$ cat config.mk
export PLATFORM = ihp-sg13g2
export DESIGN_NAME = dot_accum
export DESIGN_NICKNAME = d
export VERILOG_FILES = /design/src/rtl/dot_pkg.sv /design/src/rtl/sync_fifo.sv /design/src/rtl/dot_accum.sv
export SDC_FILE = /design/constraint.sdc
export NUM_CORES = 1
export LEC_CHECK = 0
export BUFFER_PORTS_ARGS = -buffer_cell sg13g2_buf_2
export CORE_AREA = 22 22 236 281
export CTS_CLUSTER_SIZE = 4
export DETAILED_ROUTE_END_ITERATION = 6
export DIE_AREA = 0 0 258 303
export HOLD_SLACK_MARGIN = 0.02
export SYNTH_ARGS = -nofsm -noshare
export SYNTH_HDL_FRONTEND = slang
export SYNTH_SLANG_ARGS = --single-unit
export TNS_END_PERCENT = 50
$ cat constraint.sdc
create_clock -name clk -period 4.28 [get_ports clk]
set_clock_uncertainty 0.2 [all_clocks]
set_input_delay 0.856 -clock clk [delete_from_list [all_inputs] [get_ports clk]]
set_output_delay 0.856 -clock clk [all_outputs]
set_load 0.005 [all_outputs]
$ cat src/rtl/dot_pkg.sv
// Shared widths and helpers for the dot-product pipeline and its
// accumulation stage.
package dot_pkg;

  localparam int DOT_IWIDTH = 32;
  localparam int DOT_OWIDTH = 32;
  localparam int DOT_MAXLEN = 64;
  localparam int DOT_DEPTH  = 4;
  localparam int SAT_W      = 64;

  function automatic int len_w(input int maxlen);
    return $clog2(maxlen + 1);
  endfunction

  function automatic int acc_w(input int iw, input int maxlen);
    return iw + $clog2(maxlen);
  endfunction

  // Clamp a sign-extended accumulator value into a signed ow-bit range.
  function automatic logic signed [SAT_W-1:0] sat_to(input logic signed [SAT_W-1:0] v,
                                                     input int ow);
    logic signed [SAT_W-1:0] hi;
    logic signed [SAT_W-1:0] lo;
    hi = (64'sd1 <<< (ow - 1)) - 64'sd1;
    lo = -(64'sd1 <<< (ow - 1));
    if (v > hi) begin
      return hi;
    end else if (v < lo) begin
      return lo;
    end else begin
      return v;
    end
  endfunction

endpackage

$ cat src/rtl/sync_fifo.sv
// Small synchronous FIFO with registered storage; head entry is always
// visible on dout. Push while full is ignored unless a pop happens too.
module sync_fifo #(
  parameter int WIDTH = 32,
  parameter int DEPTH = 4
) (
  input  logic             clk,
  input  logic             rst,
  input  logic             push,
  input  logic             pop,
  input  logic             flush,
  input  logic [WIDTH-1:0] din,
  output logic [WIDTH-1:0] dout,
  output logic             full,
  output logic             empty
);

  localparam int PW = $clog2(DEPTH);

  logic [PW:0]      wr_ptr;
  logic [PW:0]      rd_ptr;
  logic [WIDTH-1:0] mem [DEPTH];
  logic             do_push;
  logic             do_pop;

  // Extra pointer bit tells full from empty when the indices match.
  assign empty   = (wr_ptr == rd_ptr);
  assign full    = (wr_ptr[PW] != rd_ptr[PW]) && (wr_ptr[PW-1:0] == rd_ptr[PW-1:0]);
  assign do_pop  = pop && !empty;
  assign do_push = push && (!full || do_pop);
  assign dout    = mem[rd_ptr[PW-1:0]];

  // Pointer update; flush empties the queue without touching storage.
  always_ff @(posedge clk or negedge rst) begin
    if (!rst) begin
      wr_ptr <= {(PW+1){1'b0}};
      rd_ptr <= {(PW+1){1'b0}};
    end else if (flush) begin
      wr_ptr <= {(PW+1){1'b0}};
      rd_ptr <= {(PW+1){1'b0}};
    end else begin
      if (do_push) begin
        wr_ptr <= wr_ptr + {{PW{1'b0}}, 1'b1};
      end
      if (do_pop) begin
        rd_ptr <= rd_ptr + {{PW{1'b0}}, 1'b1};
      end
    end
  end

  // Storage write.
  always_ff @(posedge clk or negedge rst) begin
    if (!rst) begin
      for (int i = 0; i < DEPTH; i++) begin
        mem[i] <= {WIDTH{1'b0}};
      end
    end else if (!flush && do_push) begin
      mem[wr_ptr[PW-1:0]] <= din;
    end
  end

endmodule

$ cat src/rtl/dot_accum.sv
// Sums a runtime-selected number of consecutive partial dot products,
// saturates the result and queues it for a ready/valid consumer.
module dot_accum
  import dot_pkg::*;
#(
  parameter int IWIDTH = DOT_IWIDTH,
  parameter int OWIDTH = DOT_OWIDTH,
  parameter int MAXLEN = DOT_MAXLEN,
  parameter int DEPTH  = DOT_DEPTH
) (
  input  logic                       clk,
  input  logic                       rst,
  input  logic [len_w(MAXLEN)-1:0]   len,
  input  logic                       flush,
  input  logic                       ivalid,
  input  logic signed [IWIDTH-1:0]   idata,
  output logic signed [OWIDTH-1:0]   odata,
  output logic                       ovalid,
  input  logic                       oready,
  output logic                       busy,
  output logic                       overflow
);

  localparam int LW   = len_w(MAXLEN);
  localparam int ACCW = acc_w(IWIDTH, MAXLEN);
  localparam logic [LW-1:0] LEN_ZERO = {LW{1'b0}};
  localparam logic [LW-1:0] LEN_ONE  = LW'(1'b1);
  localparam logic [LW-1:0] LEN_MAX  = LW'(MAXLEN);

  logic [LW-1:0]            cnt;
  logic [LW-1:0]            glen;
  logic [LW-1:0]            cnt_next;
  logic [LW-1:0]            glen_next;
  logic [LW-1:0]            first_len;
  logic [LW-1:0]            eff_len;
  logic signed [ACCW-1:0]   acc;
  logic signed [ACCW-1:0]   acc_next;
  logic signed [ACCW-1:0]   part;
  logic signed [ACCW-1:0]   sum;
  logic [OWIDTH-1:0]        sat_sum;
  logic [OWIDTH-1:0]        head;
  logic                     done;
  logic                     push;
  logic                     pop;
  logic                     full;
  logic                     empty;
  logic                     drop;

  assign part    = ACCW'(idata);
  assign sat_sum = OWIDTH'(sat_to(SAT_W'(sum), OWIDTH));

  // Group length for a group opened this cycle: 0 means 1, oversize clamps.
  always_comb begin
    if (len == LEN_ZERO) begin
      first_len = LEN_ONE;
    end else if (len > LEN_MAX) begin
      first_len = LEN_MAX;
    end else begin
      first_len = len;
    end
  end

  // Next accumulator/counter state and completion detection.
  always_comb begin
    cnt_next  = cnt;
    glen_next = glen;
    acc_next  = acc;
    push      = 1'b0;
    eff_len   = (cnt == LEN_ZERO) ? first_len : glen;
    sum       = (cnt == LEN_ZERO) ? part : (acc + part);
    done      = (cnt == (eff_len - LEN_ONE));
    if (flush) begin
      cnt_next = LEN_ZERO;
      acc_next = {ACCW{1'b0}};
    end else if (ivalid) begin
      acc_next  = sum;
      glen_next = eff_len;
      if (done) begin
        cnt_next = LEN_ZERO;
        push     = 1'b1;
      end else begin
        cnt_next = cnt + LEN_ONE;
      end
    end else begin
      cnt_next = cnt;
    end
  end

  assign pop  = oready && !empty;
  assign drop = push && full && !pop;

  // Group state, busy flag and sticky overflow.
  always_ff @(posedge clk or negedge rst) begin
    if (!rst) begin
      cnt      <= LEN_ZERO;
      glen     <= LEN_ZERO;
      acc      <= {ACCW{1'b0}};
      busy     <= 1'b0;
      overflow <= 1'b0;
    end else begin
      cnt      <= cnt_next;
      glen     <= glen_next;
      acc      <= acc_next;
      busy     <= (cnt_next != LEN_ZERO);
      overflow <= overflow | drop;
    end
  end

  sync_fifo #(
    .WIDTH(OWIDTH),
    .DEPTH(DEPTH)
  ) u_fifo (
    .clk  (clk),
    .rst  (rst),
    .push (push),
    .pop  (pop),
    .flush(flush),
    .din  (sat_sum),
    .dout (head),
    .full (full),
    .empty(empty)
  );

  assign odata  = head;
  assign ovalid = !empty;

endmodule
Yosys cells after proc, flatten, opt, wreduce, memory -nomap -nowiden

Cells that the tools add are included.

Flip-flop bits (word level): 188
Input bits: 44
Output and inout bits: 35

Reduce and logical (&&, ||, !) cells: 20
Eq/ne operators: 4
$add $sub $neg: 5
Bitwise logic cells: 4
$lt $le $gt $ge: 6
Mux-type cells: 24

Operator list:

| operator                                                                        | number |
|---|---|
| 32-bit two-way mux                                                              | 5 |
| 128-bit bitwise mux                                                             | 1 |
| 38-bit two-way mux                                                              | 3 |
| 32-bit binary-select mux with 2-bit select                                      | 1 |
| 32-bit demux with 2-bit select                                                  | 1 |
| 7-bit two-way mux                                                               | 6 |
| 38-bit by 32-bit adder with 38-bit output                                       | 1 |
| 38-bit by 32-bit > comparator with 1-bit output (second input constant)         | 1 |
| 38-bit by 32-bit less-than comparator with 1-bit output (second input constant) | 1 |
| 7-bit zero test                                                                 | 2 |
| 3-bit two-way mux                                                               | 4 |
| 1-bit logical AND                                                               | 8 |
| 7-bit by 1-bit adder with 7-bit output (second input constant)                  | 1 |
| 7-bit == test                                                                   | 1 |
| 7-bit > comparator (second input constant)                                      | 1 |
| 7-bit nonzero test                                                              | 1 |
| 7-bit by 1-bit subtractor with 7-bit output (second input constant)             | 1 |
| 3-bit by 1-bit adder with 3-bit output (second input constant)                  | 2 |
| 3-bit >= comparator (second input constant)                                     | 2 |
| 2-bit NOT with 3-bit output                                                     | 2 |
| 2-bit nonzero test                                                              | 3 |
| 1-bit zero test                                                                 | 4 |
| 3-bit == test                                                                   | 1 |
| 3-bit by 1-bit less-than comparator with 1-bit output (second input constant)   | 1 |
| 7 further kinds                                                                 | 9 |

Logic depth before layout (Yosys ltp)

Gate-level depths: netlist of the first run.

Depth in word-level cells: 12
Mapped depth: 21
Mapped depth without buffers: 12

Modules after synthesis

Synthesis of the first run repeated with hierarchy kept, for this count alone.

Cell total of the unflattened synthesis: 1403
Area total of the unflattened synthesis: 23186.7 µm²

Modules (own cells, without submodules):

| module    | area each (µm²) | seq. area each (µm²) | instances | cells each |
|---|---|---|---|---|
| dot_accum | 12316.6         | 2645.4               | 1         | 1045 |
| sync_fifo | 10870.1         | 6564.5               | 1         | 358 |

Least setup slack after synthesis of the first run

OpenSTA, ideal clock, no wires.

Kind: input -> register
Start point: input port idata[0]
End point: register u_fifo.mem[72] (netlist bit)
Slack: 1.020 ns
Buffers on the path: 7
Cell stages on the path: 19
Arrival: 2.932 ns
Cell sequence: buf_8 a21o_1 a21oi_2 buf_8 o21ai_1 buf_4 a221oi_1 a21oi_2 a221oi_1 buf_4 mux2_2 xor2_1 nor4_1 a21oi_1 buf_2 nor2_1 buf_4 buf_8 a22oi_1

Word-level cells in the longest chain between the ends: 6
Elaborated cells between the ends (all ways): 7
Those cells by class: add/sub: 1; order compare: 2; mux: 4

RTL lines:

| item                                                    | line            | RTL |
|---|---|---|
| start, declared                                         | dot_accum.sv:16 | `input logic signed [IWIDTH-1:0] idata,` |
| 38-bit by 32-bit adder with 38-bit output               | dot_accum.sv:70 | `sum = (cnt == LEN_ZERO) ? part : (acc + part);` |
| 38-bit two-way mux (*)                                  | dot_accum.sv:70 |  |
| 38-bit by 32-bit less-than comparator with 1-bit output | dot_pkg.sv:28   | `end else if (v < lo) begin` |
| 32-bit two-way mux                                      | dot_pkg.sv:28   |  |
| 32-bit two-way mux (*)                                  | dot_pkg.sv:26   | `if (v > hi) begin` |
| 128-bit bitwise mux (*)                                 | sync_fifo.sv:58 | `mem[wr_ptr[PW-1:0]] <= din;` |
| end signal, assigned by index                           | sync_fifo.sv:55 | `mem[i] <= {WIDTH{1'b0}};` |
| end signal, assigned by index                           | sync_fifo.sv:58 |  |
| end, declared                                           | sync_fifo.sv:22 | `logic [WIDTH-1:0] mem [DEPTH];` |

Mark *: on every way between the ends. The rest lies on a longest branch, timed or not.
A chain may end at the register's enable or synchronous reset.

Worst setup path after layout of the first run

Start point: input port idata[0]
End point: register u_fifo.mem[89] (netlist bit)

The elaborated chain is that of the path after synthesis.

==> results.txt, run 1 <==
The flow ran to the end, but the final reports show violations. The checks that failed: fanout limit. Once placement finished, the instance area stood at 0.02426 sq mm. After clock tree synthesis, the setup repair step added 0 buffers. For the pin with the worst max-slew slack, the measured transition is 0.4979 ns. For this design the ratio of total power to cell area is 198.9 mW/mm^2. The run gives 0.05490 sq mm as the area of the core region. The path class of the tightest hold or removal check is reg -> reg. Counting I/O delays and the setup requirement, the final critical path takes 3.753 ns. The initial antenna violation count came out at 0. After the first detailed-routing iteration, the DRC count stood at 700. Summed over all layers, the global routing overflow is 0.

The post-cts gate resize count is 0, and the count of boundary I/O pins is 79. Setup repair after global routing left no endpoint under its margin. Slowest library cell on the worst path: sg13g2_nor2_1. The minimum setup slack in the final design is 0.5272 ns, and the cell count after synthesis is 1634. The number of buffer cells added on primary ports came out at 78. Measured along the y axis, the die boundary spans 303 um. Relative to the synthesized area, the layout overhead comes to 6.013%. The tools report the arrival time at the worst endpoint as 3.79 ns. Global routing used 8.441% of the available tracks. In this run, synthesis produced a sequential element count of 188. Among all flip-flop cells after synthesis, the most frequent one is sg13g2_dfrbpq_1. The tools report the number of max-slew violations in the final report as 0. Setup violations remaining at the end of the flow were counted as 0. TritonCTS built the clock tree. VDD sags by at most 2470 uV.

Based on the critical path, the design can be clocked at up to 266.5 MHz. The type of destination of the critical path is a flop. The tools report the number of distinct library cells after synthesis as 39. The tools report the floorplan die area as 0.07817 sq mm. The critical path goes through buf_2 -> a21o_1 -> a21oi_2 -> o21ai_1 -> a221oi_1 -> a21oi_2 -> a221oi_1 -> buf_1 -> and4_1 -> nor4_1 -> nor4_1 -> a21oi_1 -> nor2_1 -> buf_2 -> a22oi_1.

The critical path crosses 15 cells after its start point. The tools report the type of element launching the critical path as an input port. Average size of a mapped cell: 14.88 sq um.

Dividing the detail-routed wire length by the instance count gives 28.97 um. No sink is reached through more buffers than the 3 on the longest clock path. The number of cells on the worst hold path is 1. The total of fill cells in the finished design came out at 3283.

Dividing the final minimum period by the clock period gives 87.68%. The worst setup path is of the in -> reg kind. Entering global routing, the biggest net connects 17 pins. At the end of the flow, the number of nets in the layout was 1780. Together, buffers and inverters on the worst path number 3.

Count of yosys warnings during synthesis: 1. For the detailed-route DRC error count, the log shows 0. For the hold violation count in the final report, the log shows 0. At the worst endpoint, the required time is 4.32 ns.

The multi-input combinational cells in the finished layout cover a total of 0.01236 sq mm. In this run the core area contains 68 standard-cell rows. The portion of the post-synthesis area used by sequential elements was 37.87%. The family with the most delay on the worst path was compound AO/OA/AOI/OAI gates. The tree is rooted in a sg13g2_buf_8. In the final layout, the share of cells above drive strength 1 is 9.379%.

The pre-CTS setup slack is 0.2182 ns, and the max-fanout violation count is 1. The total of max-cap violations came out at 0. The setup TNS is 0 ns, and the global-route wire length before repair is 78670 um.

Summed over all cells, the static leakage comes to 1.949 uW. Dividing the detail-routed via count by the number of cells gives 6.834. The total nets after synthesis is 1678, and the worst hold slack is 0.08560 ns.

Summing all flip-flop and latch instances after layout gives 0.009210 sq mm. The tools report the cell area after synthesis as 0.02432 sq mm. For the number of global-route vias before repair, the log shows 11806. The total CTS buffers is 49, and the clock-pin slew on the worst setup and hold paths is 0.03 ns.

In this run, post-CTS hold repair placed 0 buffers. The initial core utilization was 44.30%. For this run, the slowest stage of the critical path takes 0.39 ns.

The logs give 0 for the antenna diode count and 39580 um for the placed wire-length estimate. In this run the remaining antenna-violating nets after routing total 0. The number of well taps is 0, and the total iterations of the first detailed-routing run is 5. Along the worst path, the maximum fanout reaches 8. The source-to-sink clock delay at the later pin of the worst-skew pair is 0.38 ns. The congestion estimate from routability-driven global placement came to 0.4876.

The total via count after detailed routing was 11878; the cell depth of the worst flop-to-flop path was 14. From left edge to right edge, the die measures 258 um. Relative slew slack: 80.14%.

The number of H-tree levels was 5. The finished cells cover 0.02578 sq mm. The sink count of the clock tree is 188. The total wire length is 50350 um.
-- through the flow --
stage | utilization [%] | power (uW) | instances
2_1_floorplan | - | 3230 | 1634
3_3_place_gp | 44.18 | 3465 | 1685
6_report | 46.96 | 5129 | 1738
5_1_grt | 46.96 | 5330 | 1738
3_5_place_dp | 44.18 | 3483 | 1685
4_1_cts | 46.96 | 5155 | 1738
-- area by class of cell --
cell class	instances	area share (%)
sequential	188	35.72
timing repair buffer	252	7.762
clock buffer	49	5.834
clock inverter	4	0.08444
inverter	127	2.681
multi-input combinational	1118	47.92
-- placed cells by master, fill, tap and decap left out, types with 8 or more instances in the layout --
cell type / instances
sg13g2_mux4_1: 34
sg13g2_nand2b_1: 21
sg13g2_and4_1: 8
sg13g2_nand3b_1: 12
sg13g2_a21oi_1: 143
sg13g2_o21ai_1: 78
sg13g2_nor2_1: 152
sg13g2_nor4_1: 12
sg13g2_inv_1: 131
sg13g2_buf_16: 16
sg13g2_xor2_1: 36
sg13g2_buf_8: 34
sg13g2_a22oi_1: 103
sg13g2_and3_1: 21
sg13g2_xnor2_1: 56
sg13g2_buf_1: 168
sg13g2_and2_1: 27
sg13g2_or4_1: 8
sg13g2_mux2_1: 30
sg13g2_dfrbpq_1: 188
sg13g2_or3_1: 11
sg13g2_nor2b_1: 31
sg13g2_a221oi_1: 29
sg13g2_nand2_2: 14
sg13g2_nand3_1: 41
sg13g2_nand2_1: 101
sg13g2_or2_1: 27
sg13g2_a21o_1: 32
sg13g2_nor3_1: 51
sg13g2_buf_2: 82
sg13g2_nand4_1: 24
-- path summary, 6_finish.rpt --
check	from	endpoint	slack, ns
min	overflow	overflow	0.09
max	idata[0]	u_fifo.mem[89]	0.53
max reg2reg	cnt[3]	u_fifo.mem[2]	0.69
min in group asynchronous	rst	acc[22]	0.51
min reg2reg	overflow	overflow	0.09
max in group asynchronous	rst	u_fifo.mem[53]	2.35
-- state kept, by name, indices dropped and copies added (netlist names) --
register / flops
u_fifo.wr_ptr: 3
acc: 38
glen: 7
u_fifo.rd_ptr: 3
cnt: 7
overflow: 1
busy: 1
u_fifo.mem: 128
-- cell families after synthesis --
| kind of cell | synth area share, % |
|---|---|
| flip-flops | 37.87 |
| AND/OR/NAND/NOR | 21.09 |
| buffers and inverters | 11.33 |
| multiplexers | 7.730 |
| AO/OA/AOI/OAI | 16.48 |
| XOR/XNOR | 5.491 |
-- Yosys cell counts, types with 29 or more instances --
master	n	area, sq um
sg13g2_mux2_1	30	544.3
sg13g2_a221oi_1	29	420.9
sg13g2_buf_2	52	471.7
sg13g2_a21o_1	32	406.4
sg13g2_xor2_1	36	522.5
sg13g2_dfrbpq_1	188	9210
sg13g2_nor2b_1	31	281.2
sg13g2_a21oi_1	143	1297
sg13g2_buf_1	112	812.9
sg13g2_nand2_1	101	733.0
sg13g2_nor2_1	152	1103
sg13g2_xnor2_1	56	812.9
sg13g2_mux4_1	34	1295
sg13g2_nor3_1	51	462.7
sg13g2_inv_1	127	691.3
sg13g2_a22oi_1	103	1117
sg13g2_o21ai_1	78	707.6
sg13g2_nand3_1	41	372.0
-- per-layer routing --
| layer | wire length (um) | global-route usage [%] |
|---|---|---|
| Metal3 | 21640 | 13.03 |
| Metal4 | 1677 | 0.2693 |
| Metal5 | 8 | 0 |
| Metal2 | 27020 | 21.28 |
-- report_power, final --
group	internal, uW	switching (uW)
sequential	2460	68.4
combinational	414	522
clock	1110	550
total	3990	1140
-- worst reg2reg max path, stage by stage (launching register included) --
cell and delay (ns):
sg13g2_dfrbpq_1 0.23, sg13g2_or4_1 0.27, sg13g2_nor4_2 0.30, sg13g2_mux2_2 0.24, sg13g2_nand3_1 0.15, sg13g2_nor4_2 0.23
sg13g2_xor2_1 0.15, sg13g2_nand3b_1 0.09, sg13g2_a221oi_1 0.44, sg13g2_and4_1 0.36, sg13g2_buf_1 0.24, sg13g2_buf_1 0.19
sg13g2_buf_1 0.22, sg13g2_nor2_1 0.10, sg13g2_a21oi_1 0.07
Power figures use the tool's default switching activity.
==> run 2, diff against run 1 <==
--- a/config.mk
+++ b/config.mk
@@ -11,6 +11,7 @@
 export DETAILED_ROUTE_END_ITERATION = 6
 export DIE_AREA = 0 0 258 303
 export HOLD_SLACK_MARGIN = 0.02
+export REMOVE_ABC_BUFFERS = 1
 export SYNTH_ARGS = -nofsm -noshare
 export SYNTH_HDL_FRONTEND = slang
 export SYNTH_SLANG_ARGS = --single-unit
==> run 2 against run 1 <==
Sequential cell count unchanged. Hold slack got worse by 0.0050 ns. Die area did not move. Largest cell class unchanged. Fmax up 4.5%. Count of clock-buffer cells in the layout did not move. The run still ends with fanout limit unresolved. Via count rose by 1.6%. Highest routed layer unchanged.
==> results.txt, run 2 (synthesis gave the netlist of run 1 again) <==
The total wire length was 51850 um (+3.0%); the data required time of the worst path was 4.32 ns (about the same). Total congestion overflow after global routing: 0 (unchanged). The largest registers in the layout are u_fifo.mem x128, acc x38. The share of cells above drive strength 1 is 9.646% (+0.27 points), and the global placement routability congestion is 0.4977 (+2.1%). In this run the most critical hold path is launched from u_fifo.mem[127]. Metal4 wire length: 2271 um (+35%). The total of fill cells in the finished design was 3307 (+0.73%). Metal3 routed wirelength: 22250 um (+2.8%).

The worst hold path belongs to the class reg -> reg. The logs give 0.02439 sq mm (+0.56%) for the post-place instance area and 0.05490 sq mm (unchanged) for the area of the core region. The maximum frequency from static timing analysis is 278.5 MHz (+4.5%). The placed wire-length estimate is 40420 um (+2.1%), and the number of H-tree levels is 5 (unchanged). The minimum clock period is 3.591 ns (-0.1620 ns), and the slew at the pin with the worst max-slew slack is 0.4192 ns (-0.07877 ns). The number of buffer cells added on primary ports works out to 78 (unchanged). By startpoint and endpoint, the worst setup path is classified as in -> reg. The max-fanout violation count came out at 1 (unchanged). The library cells used most frequently in the layout, excluding fill and tap cells, are sg13g2_dfrbpq_1 (188), sg13g2_buf_1 (176), sg13g2_nor2_1 (152).

The maximum number of buffers from clock root to sink was 3 (unchanged); the total iterations of the first detailed-routing run was 5 (unchanged). The initial core utilization was 44.30% (unchanged). STA classifies the critical path endpoint as a flop. The Metal2 wire length is 27300 um (+1.1%). The tools report the hold violation count in the final report as 0 (unchanged). The detailed-route DRC error count was 0 (unchanged). Final number of setup-violating endpoints: 0 (unchanged). The flow ran to the end, but the final reports show violations.

The tools report the number of well taps as 0 (unchanged). The count of buffers added by post-CTS timing repair for setup came out at 0 (unchanged). The setup TNS is 0 ns (unchanged), and the number of max-slew violations in the final report is 0 (unchanged). The register with the highest flop count is u_fifo.mem.

The net total in the final layout was 1794 (+0.79%). The total CTS buffers was 49 (unchanged). The logs give 83.28% (+3.1 points) for the relative slew slack and 662 (-5.4%) for the starting DRC count in detailed routing.

The root buffer cell chosen for the clock tree is sg13g2_buf_8. The count of boundary I/O pins is 79 (unchanged), and the count of antenna-violating nets left after detailed routing is 0 (unchanged). Most common library cell in the layout ignoring fill and taps: sg13g2_dfrbpq_1. The startpoint of the worst-slack reg-to-reg timing path was cnt[3].

The run gives 0.07817 sq mm (unchanged) as the floorplan die area. The power after layout was 5159 uW (+0.59%); the initial antenna violation count was 0 (unchanged). The total of max-cap violations is 0 (unchanged).

The most critical setup path has its startpoint at idata[0]. X dimension of the die: 258 um (unchanged). Share of the clock period used by the worst path: 83.90% (-3.8 points). Setup repair after global routing left no endpoint under its margin.

The maximum fanout count along the critical path came out at 8 (unchanged). The routed via count divided by cell count was 6.889 (+0.80%); the worst hold slack was 0.08063 ns (-0.004977 ns). The relative area change from synthesis to final layout came out at 6.572%. The global-route wire length before repair is 80060 um (+1.8%). The run gives 0.38 ns (about the same) as the source-to-sink clock delay at the later pin of the worst-skew pair.

The post-cts gate resize count was 0 (unchanged); the total via count after detailed routing was 12070 (+1.6%). The tools report the type of element launching the critical path as an input port. The antenna diode count is 0 (unchanged). Arrival time at the worst endpoint: 3.63 ns (-0.16 ns).

The maximum ir drop on the vdd rail came out at 3031 uV (+23%). For the number of global-route vias before repair, the log shows 11853 (+0.40%). The floorplan row count is 68 (unchanged), and the average wire per cell in the routed design is 29.60 um (+2.2%). The total routing usage reported by global routing is 8.611% (+0.17 points). The final reports fail on fanout limit.

The y dimension of the die was 303 um (unchanged). TritonCTS built the clock tree. The total power divided by cell area is 199.0 mW/mm^2 (about the same). The pin count of the biggest net entering global routing came out at 17 (unchanged). For the leakage power, the log shows 1.935 uW (-0.73%). The clock-pin slew on the worst setup and hold paths came out at 0.03 ns (about the same). The flip-flop count of the largest register after layout is 128 (unchanged). The number of hold-repair buffers added at the cts stage is 0 (unchanged), and the area of all placed cells without fillers is 0.02592 sq mm (+0.53%).

The sink count of the clock tree is 188 (unchanged).
## run 2: cell types whose count changed in the layout (fill, tap and decap cells not counted)
| cell | before | now |
|---|---|---|
| sg13g2_buf_1 | 168 | 176 |
| sg13g2_buf_2 | 82 | 87 |
| sg13g2_buf_8 | 34 | 36 |
| sg13g2_buf_4 | 1 | 0 |
## run 2: worst paths after layout
path                                   endpoint  slack, ns  cells past startpoint
worst max register to register  u_fifo.mem[103]       0.91                     17
worst min-delay path            u_fifo.mem[127]       0.08                      2
worst max-delay path             u_fifo.mem[41]       0.69                     15
max in group asynchronous       u_fifo.mem[119]       2.41                      5
worst min register to register  u_fifo.mem[127]       0.08                      2
min in group asynchronous               acc[14]       0.54                      1
## run 2: per-stage QoR
step / setup slack, ns / instances / utilization (%)
6_report: 0.6892 / 1752 / 47.21
5_1_grt: 0.4630 / 1752 / 47.21
4_1_cts: 0.7385 / 1752 / 47.21
3_5_place_dp: 0.3581 / 1699 / 44.43
3_3_place_gp: 0.4086 / 1699 / 44.43
2_1_floorplan: -0.8929 / 1433 / -
## run 2: worst max-delay path, stage by stage
cell and delay [ns]:
sg13g2_buf_2 0.11, sg13g2_a21o_1 0.14, sg13g2_a21oi_2 0.14, sg13g2_o21ai_1 0.22, sg13g2_a221oi_1 0.25, sg13g2_a21oi_2 0.19
sg13g2_a221oi_1 0.33, sg13g2_mux2_2 0.27, sg13g2_xor2_1 0.11, sg13g2_and4_1 0.20, sg13g2_a21o_1 0.18, sg13g2_buf_8 0.11
sg13g2_buf_1 0.21, sg13g2_nand2_1 0.19, sg13g2_a22oi_1 0.12
## run 2: layout make-up
type	instances	area (sq um)	area share (%)
Timing Repair Buffer	266	2137	8.246
Inverter	127	691.3	2.667
Clock buffer	49	1504	5.803
Multi-Input combinational cell	1118	12360	47.67
Sequential cell	188	9210	35.53
Clock inverter	4	21.77	0.08400
## run 2: per-layer routing
layer   share of wire (%)  up-vias  track usage, %
Metal1                  -     6025               -
Metal2                 53     5665           21.70
Metal3                 43      375           13.26
Metal4                4.4        5          0.3408
Metal5              0.048        -               0
## run 2: power by group
group	internal [uW]	total, uW	switching, uW
logic	416	939	522
clock network	1110	1680	570
registers	2460	2540	75.5
==> run 3, diff against run 2 <==
==> constraint.sdc (replaced) <==
create_clock -name clk -period 3.6 [get_ports clk]
set_clock_uncertainty 0.2 [all_clocks]
set_input_delay 0.72 -clock clk [delete_from_list [all_inputs] [get_ports clk]]
set_output_delay 0.72 -clock clk [all_outputs]
set_load 0.005 [all_outputs]
==> run 3 against run 2 <==
The run still ends with fanout limit unresolved. Sequential power rose by 19%. Sequential cell count did not move. Register-to-register slack got worse by 0.58 ns. Via count fell by 0.71%. Clock power rose by 19%. Critical path type unchanged.
==> results.txt, run 3 (synthesis gave the netlist of run 1 again) <==
The cell that appears most often on the critical path is sg13g2_buf_1. The worst min-delay path class was reg -> reg. The signal on the critical path passes through buf_2 -> a21o_1 -> a21oi_2 -> o21ai_1 -> a221oi_1 -> a21oi_2 -> a221oi_1 -> buf_1 -> buf_1 -> a21oi_1 -> nor4_1 -> nor4_1 -> a21oi_1 -> buf_1 -> buf_2 -> mux2_1 -> a21o_1. The initial core utilization is 44.30% (unchanged), and the total of max-cap violations is 0 (unchanged). The maximum frequency from static timing analysis is 297.3 MHz. Counting I/O delays and the setup requirement, the final critical path takes 3.363 ns. The count of boundary I/O pins is 79 (unchanged). STA classifies the critical path startpoint as an input port. The total iterations of the first detailed-routing run came out at 5 (unchanged). The largest registers in the layout are u_fifo.mem x128, acc x38. The antenna diode count was 0 (unchanged).

The logs give 188 (unchanged) for the sink count of the clock tree and 0 ns (unchanged) for the setup TNS. For the arrival time at the worst endpoint, the log shows 3.41 ns (-0.22 ns). The number of cells on the worst hold path came out at 1 (-1).

The tools report the maximum number of buffers from clock root to sink as 3 (unchanged). The total power divided by cell area is 235.9 mW/mm^2 (+19%). The tools report the count of antenna-violating nets left after detailed routing as 0 (unchanged). For the leakage power, the log shows 1.943 uW (+0.45%).

The flow ran to the end, but the final reports show violations. The origin of the worst min-delay path is overflow. The flip-flop count of the largest register after layout came out at 128 (unchanged). The floorplan die area came out at 0.07817 sq mm (unchanged). The tools report the cell chosen for the clock root as sg13g2_buf_8.

The run gives 792 (+20%) as the starting DRC count in detailed routing. For the Metal2 wire length, the log shows 28640 um (+4.9%). The Metal3 routed wirelength is 21710 um (-2.4%), and the detailed-route DRC error count is 0 (unchanged). The tools report the total wire length as 52140 um (+0.56%).

The total congestion overflow after global routing is 0 (unchanged), and the Metal4 wire length is 1750 um (-23%). The cell depth of the worst flop-to-flop path is 16 (-1), and the critical path's largest stage delay is 0.28 ns (-0.05 ns). The number of max-slew violations in the final report is 0 (unchanged).

The worst hold path terminates at overflow. The average wire per cell in the routed design is 29.83 um (+0.79%), and the slew at the pin with the worst max-slew slack is 0.4017 ns (-0.01744 ns). Area of the core region: 0.05490 sq mm (unchanged).

The worst register-to-register path begins at cnt[3]. The global-route wire length before repair is 79930 um (-0.15%), and the area of combinational cells with multiple inputs is 0.01237 sq mm (about the same). The run gives 11984 (-0.71%) as the total via count after detailed routing. The tools report the capture instance of the worst register-to-register path as u_fifo.mem[13]. More flip-flops sit in one register than any other, and that register is u_fifo.mem. STA classifies the critical path endpoint as a flop. The tools report the number of hold-repair buffers added at the cts stage as 0 (unchanged). The tools report the pin count of the biggest net entering global routing as 17 (unchanged). The share of cells above drive strength 1 was 10.58% (+0.94 points). For the worst hold slack, the log shows 0.08007 ns (-0.0005559 ns).

The total CTS buffers was 49 (unchanged). The final reports fail on fanout limit. The slowest library cell on the worst path is sg13g2_a221oi_1. The total of fill cells in the finished design is 3258 (-1.5%). Setup repair after global routing left no endpoint under its margin. The logs give 0 (unchanged) for the initial antenna violation count and 0 (unchanged) for the hold violation count in the final report.

The tools report the total routing usage reported by global routing as 8.665% (+0.054 points). The relative area change from synthesis to final layout is 6.930%. The global placement routability congestion was 0.4984 (+0.14%); the area taken by flip-flops and latches was 0.009210 sq mm (unchanged). The maximum fanout count along the critical path is 8 (unchanged), and the final number of setup-violating endpoints is 0 (unchanged).

The floorplan row count came out at 68 (unchanged). The source-to-sink clock delay at the later pin of the worst-skew pair was 0.40 ns (+0.02 ns); the number of buffer cells added on primary ports was 78 (unchanged). The routed via count divided by cell count works out to 6.856 (-0.49%). Number of H-tree levels: 5 (unchanged). The top cell types in the final layout, fill and taps aside, are sg13g2_dfrbpq_1 (188), sg13g2_buf_1 (159), sg13g2_nor2_1 (152). Power after layout: 6135 uW (+19%). The worst setup path is of the in -> reg kind.

The run gives 1 (unchanged) as the max-fanout violation count. The net total in the final layout was 1790 (-0.22%). TritonCTS built the clock tree.

The number of well taps was 0 (unchanged); the x dimension of the die was 258 um (unchanged). The register-to-register setup slack was 0.33 ns (-0.58 ns); the relative slew slack was 83.98% (+0.70 points). The run gives 11757 (-0.81%) as the number of global-route vias before repair. The placed wire-length estimate is 40720 um (+0.74%).

The data required time of the worst path is 3.65 ns (-0.67 ns). The y dimension of the die was 303 um (unchanged); the share of the clock period used by the worst path was 93.42%. The clock-pin slew on the worst setup and hold paths is 0.03 ns (about the same), and the maximum ir drop on the vdd rail is 20380 uV (+570%). The most common library cell in the layout ignoring fill and taps is sg13g2_dfrbpq_1.
-- run 3: cell count changes in the layout (fill, tap and decap cells not counted) --
| cell | change |
|---|---|
| sg13g2_and4_1 | -1 |
| sg13g2_and4_2 | +1 |
| sg13g2_buf_1 | -17 |
| sg13g2_buf_2 | +6 |
| sg13g2_buf_4 | +2 |
| sg13g2_buf_8 | +5 |
| sg13g2_nor2b_1 | -2 |
| sg13g2_nor2b_2 | +2 |
-- run 3: how the worst max path moves through the flow --
stage                         from              end  slack [ns]
after global placement    idata[0]  u_fifo.mem[125]       -0.03
after global routing      idata[0]   u_fifo.mem[80]        0.02
after floorplan             cnt[3]   u_fifo.mem[64]       -1.57
final                     idata[0]   u_fifo.mem[93]        0.24
after CTS                   cnt[3]   u_fifo.mem[61]        0.09
after detailed placement  idata[0]   u_fifo.mem[93]       -0.07
-- run 3: final cells by class --
cell class              instances  area share (%)
clock buffers                  49           5.783
clock inverters                 4         0.08372
inverters                     127           2.658
multi-input cells            1118           47.54
flip-flops and latches        188           35.41
repair buffers                262           8.518
-- run 3: where the power goes --
group          switching [uW]  internal (uW)  total (uW)
Combinational             619            503        1120
Clock                     673           1320        2000
Sequential               87.7           2930        3010
-- run 3: what timing repair did --
item,in CTS,in global routing
endpoints found under the setup margin,0,39
gates resized for setup,0,4
setup buffers,0,3
-- run 3: critical path: cells and delay by family --
family                 cells  cell delay, ns
AOI/OAI and AO/OA          9            1.53
buffers and inverters      5            0.79
muxes                      1            0.11
and+or+nand+nor            2            0.26
-- run 3: stage by stage --
stage / cells / cell area (sq um) / setup slack, ns / utilization (%)
detailed placement: 1692 / 24440 / -0.06647 / 44.51
floorplan: 1433 / 22260 / -1.573 / -
global placement: 1692 / 24440 / -0.02982 / 44.51
finish: 1748 / 26010 / 0.2368 / 47.37
global route: 1748 / 26010 / 0.02468 / 47.37
CTS: 1745 / 25970 / 0.08934 / 47.29
-- run 3: layer usage --
layer / global-route usage, % / up-vias / part of all wire, %
Metal2: 22.56 / 5636 / 55
Metal1: - / 6000 / -
Metal4: 0.07695 / 6 / 3.4
Metal5: 0 / - / 0.081
Metal3: 12.97 / 342 / 42
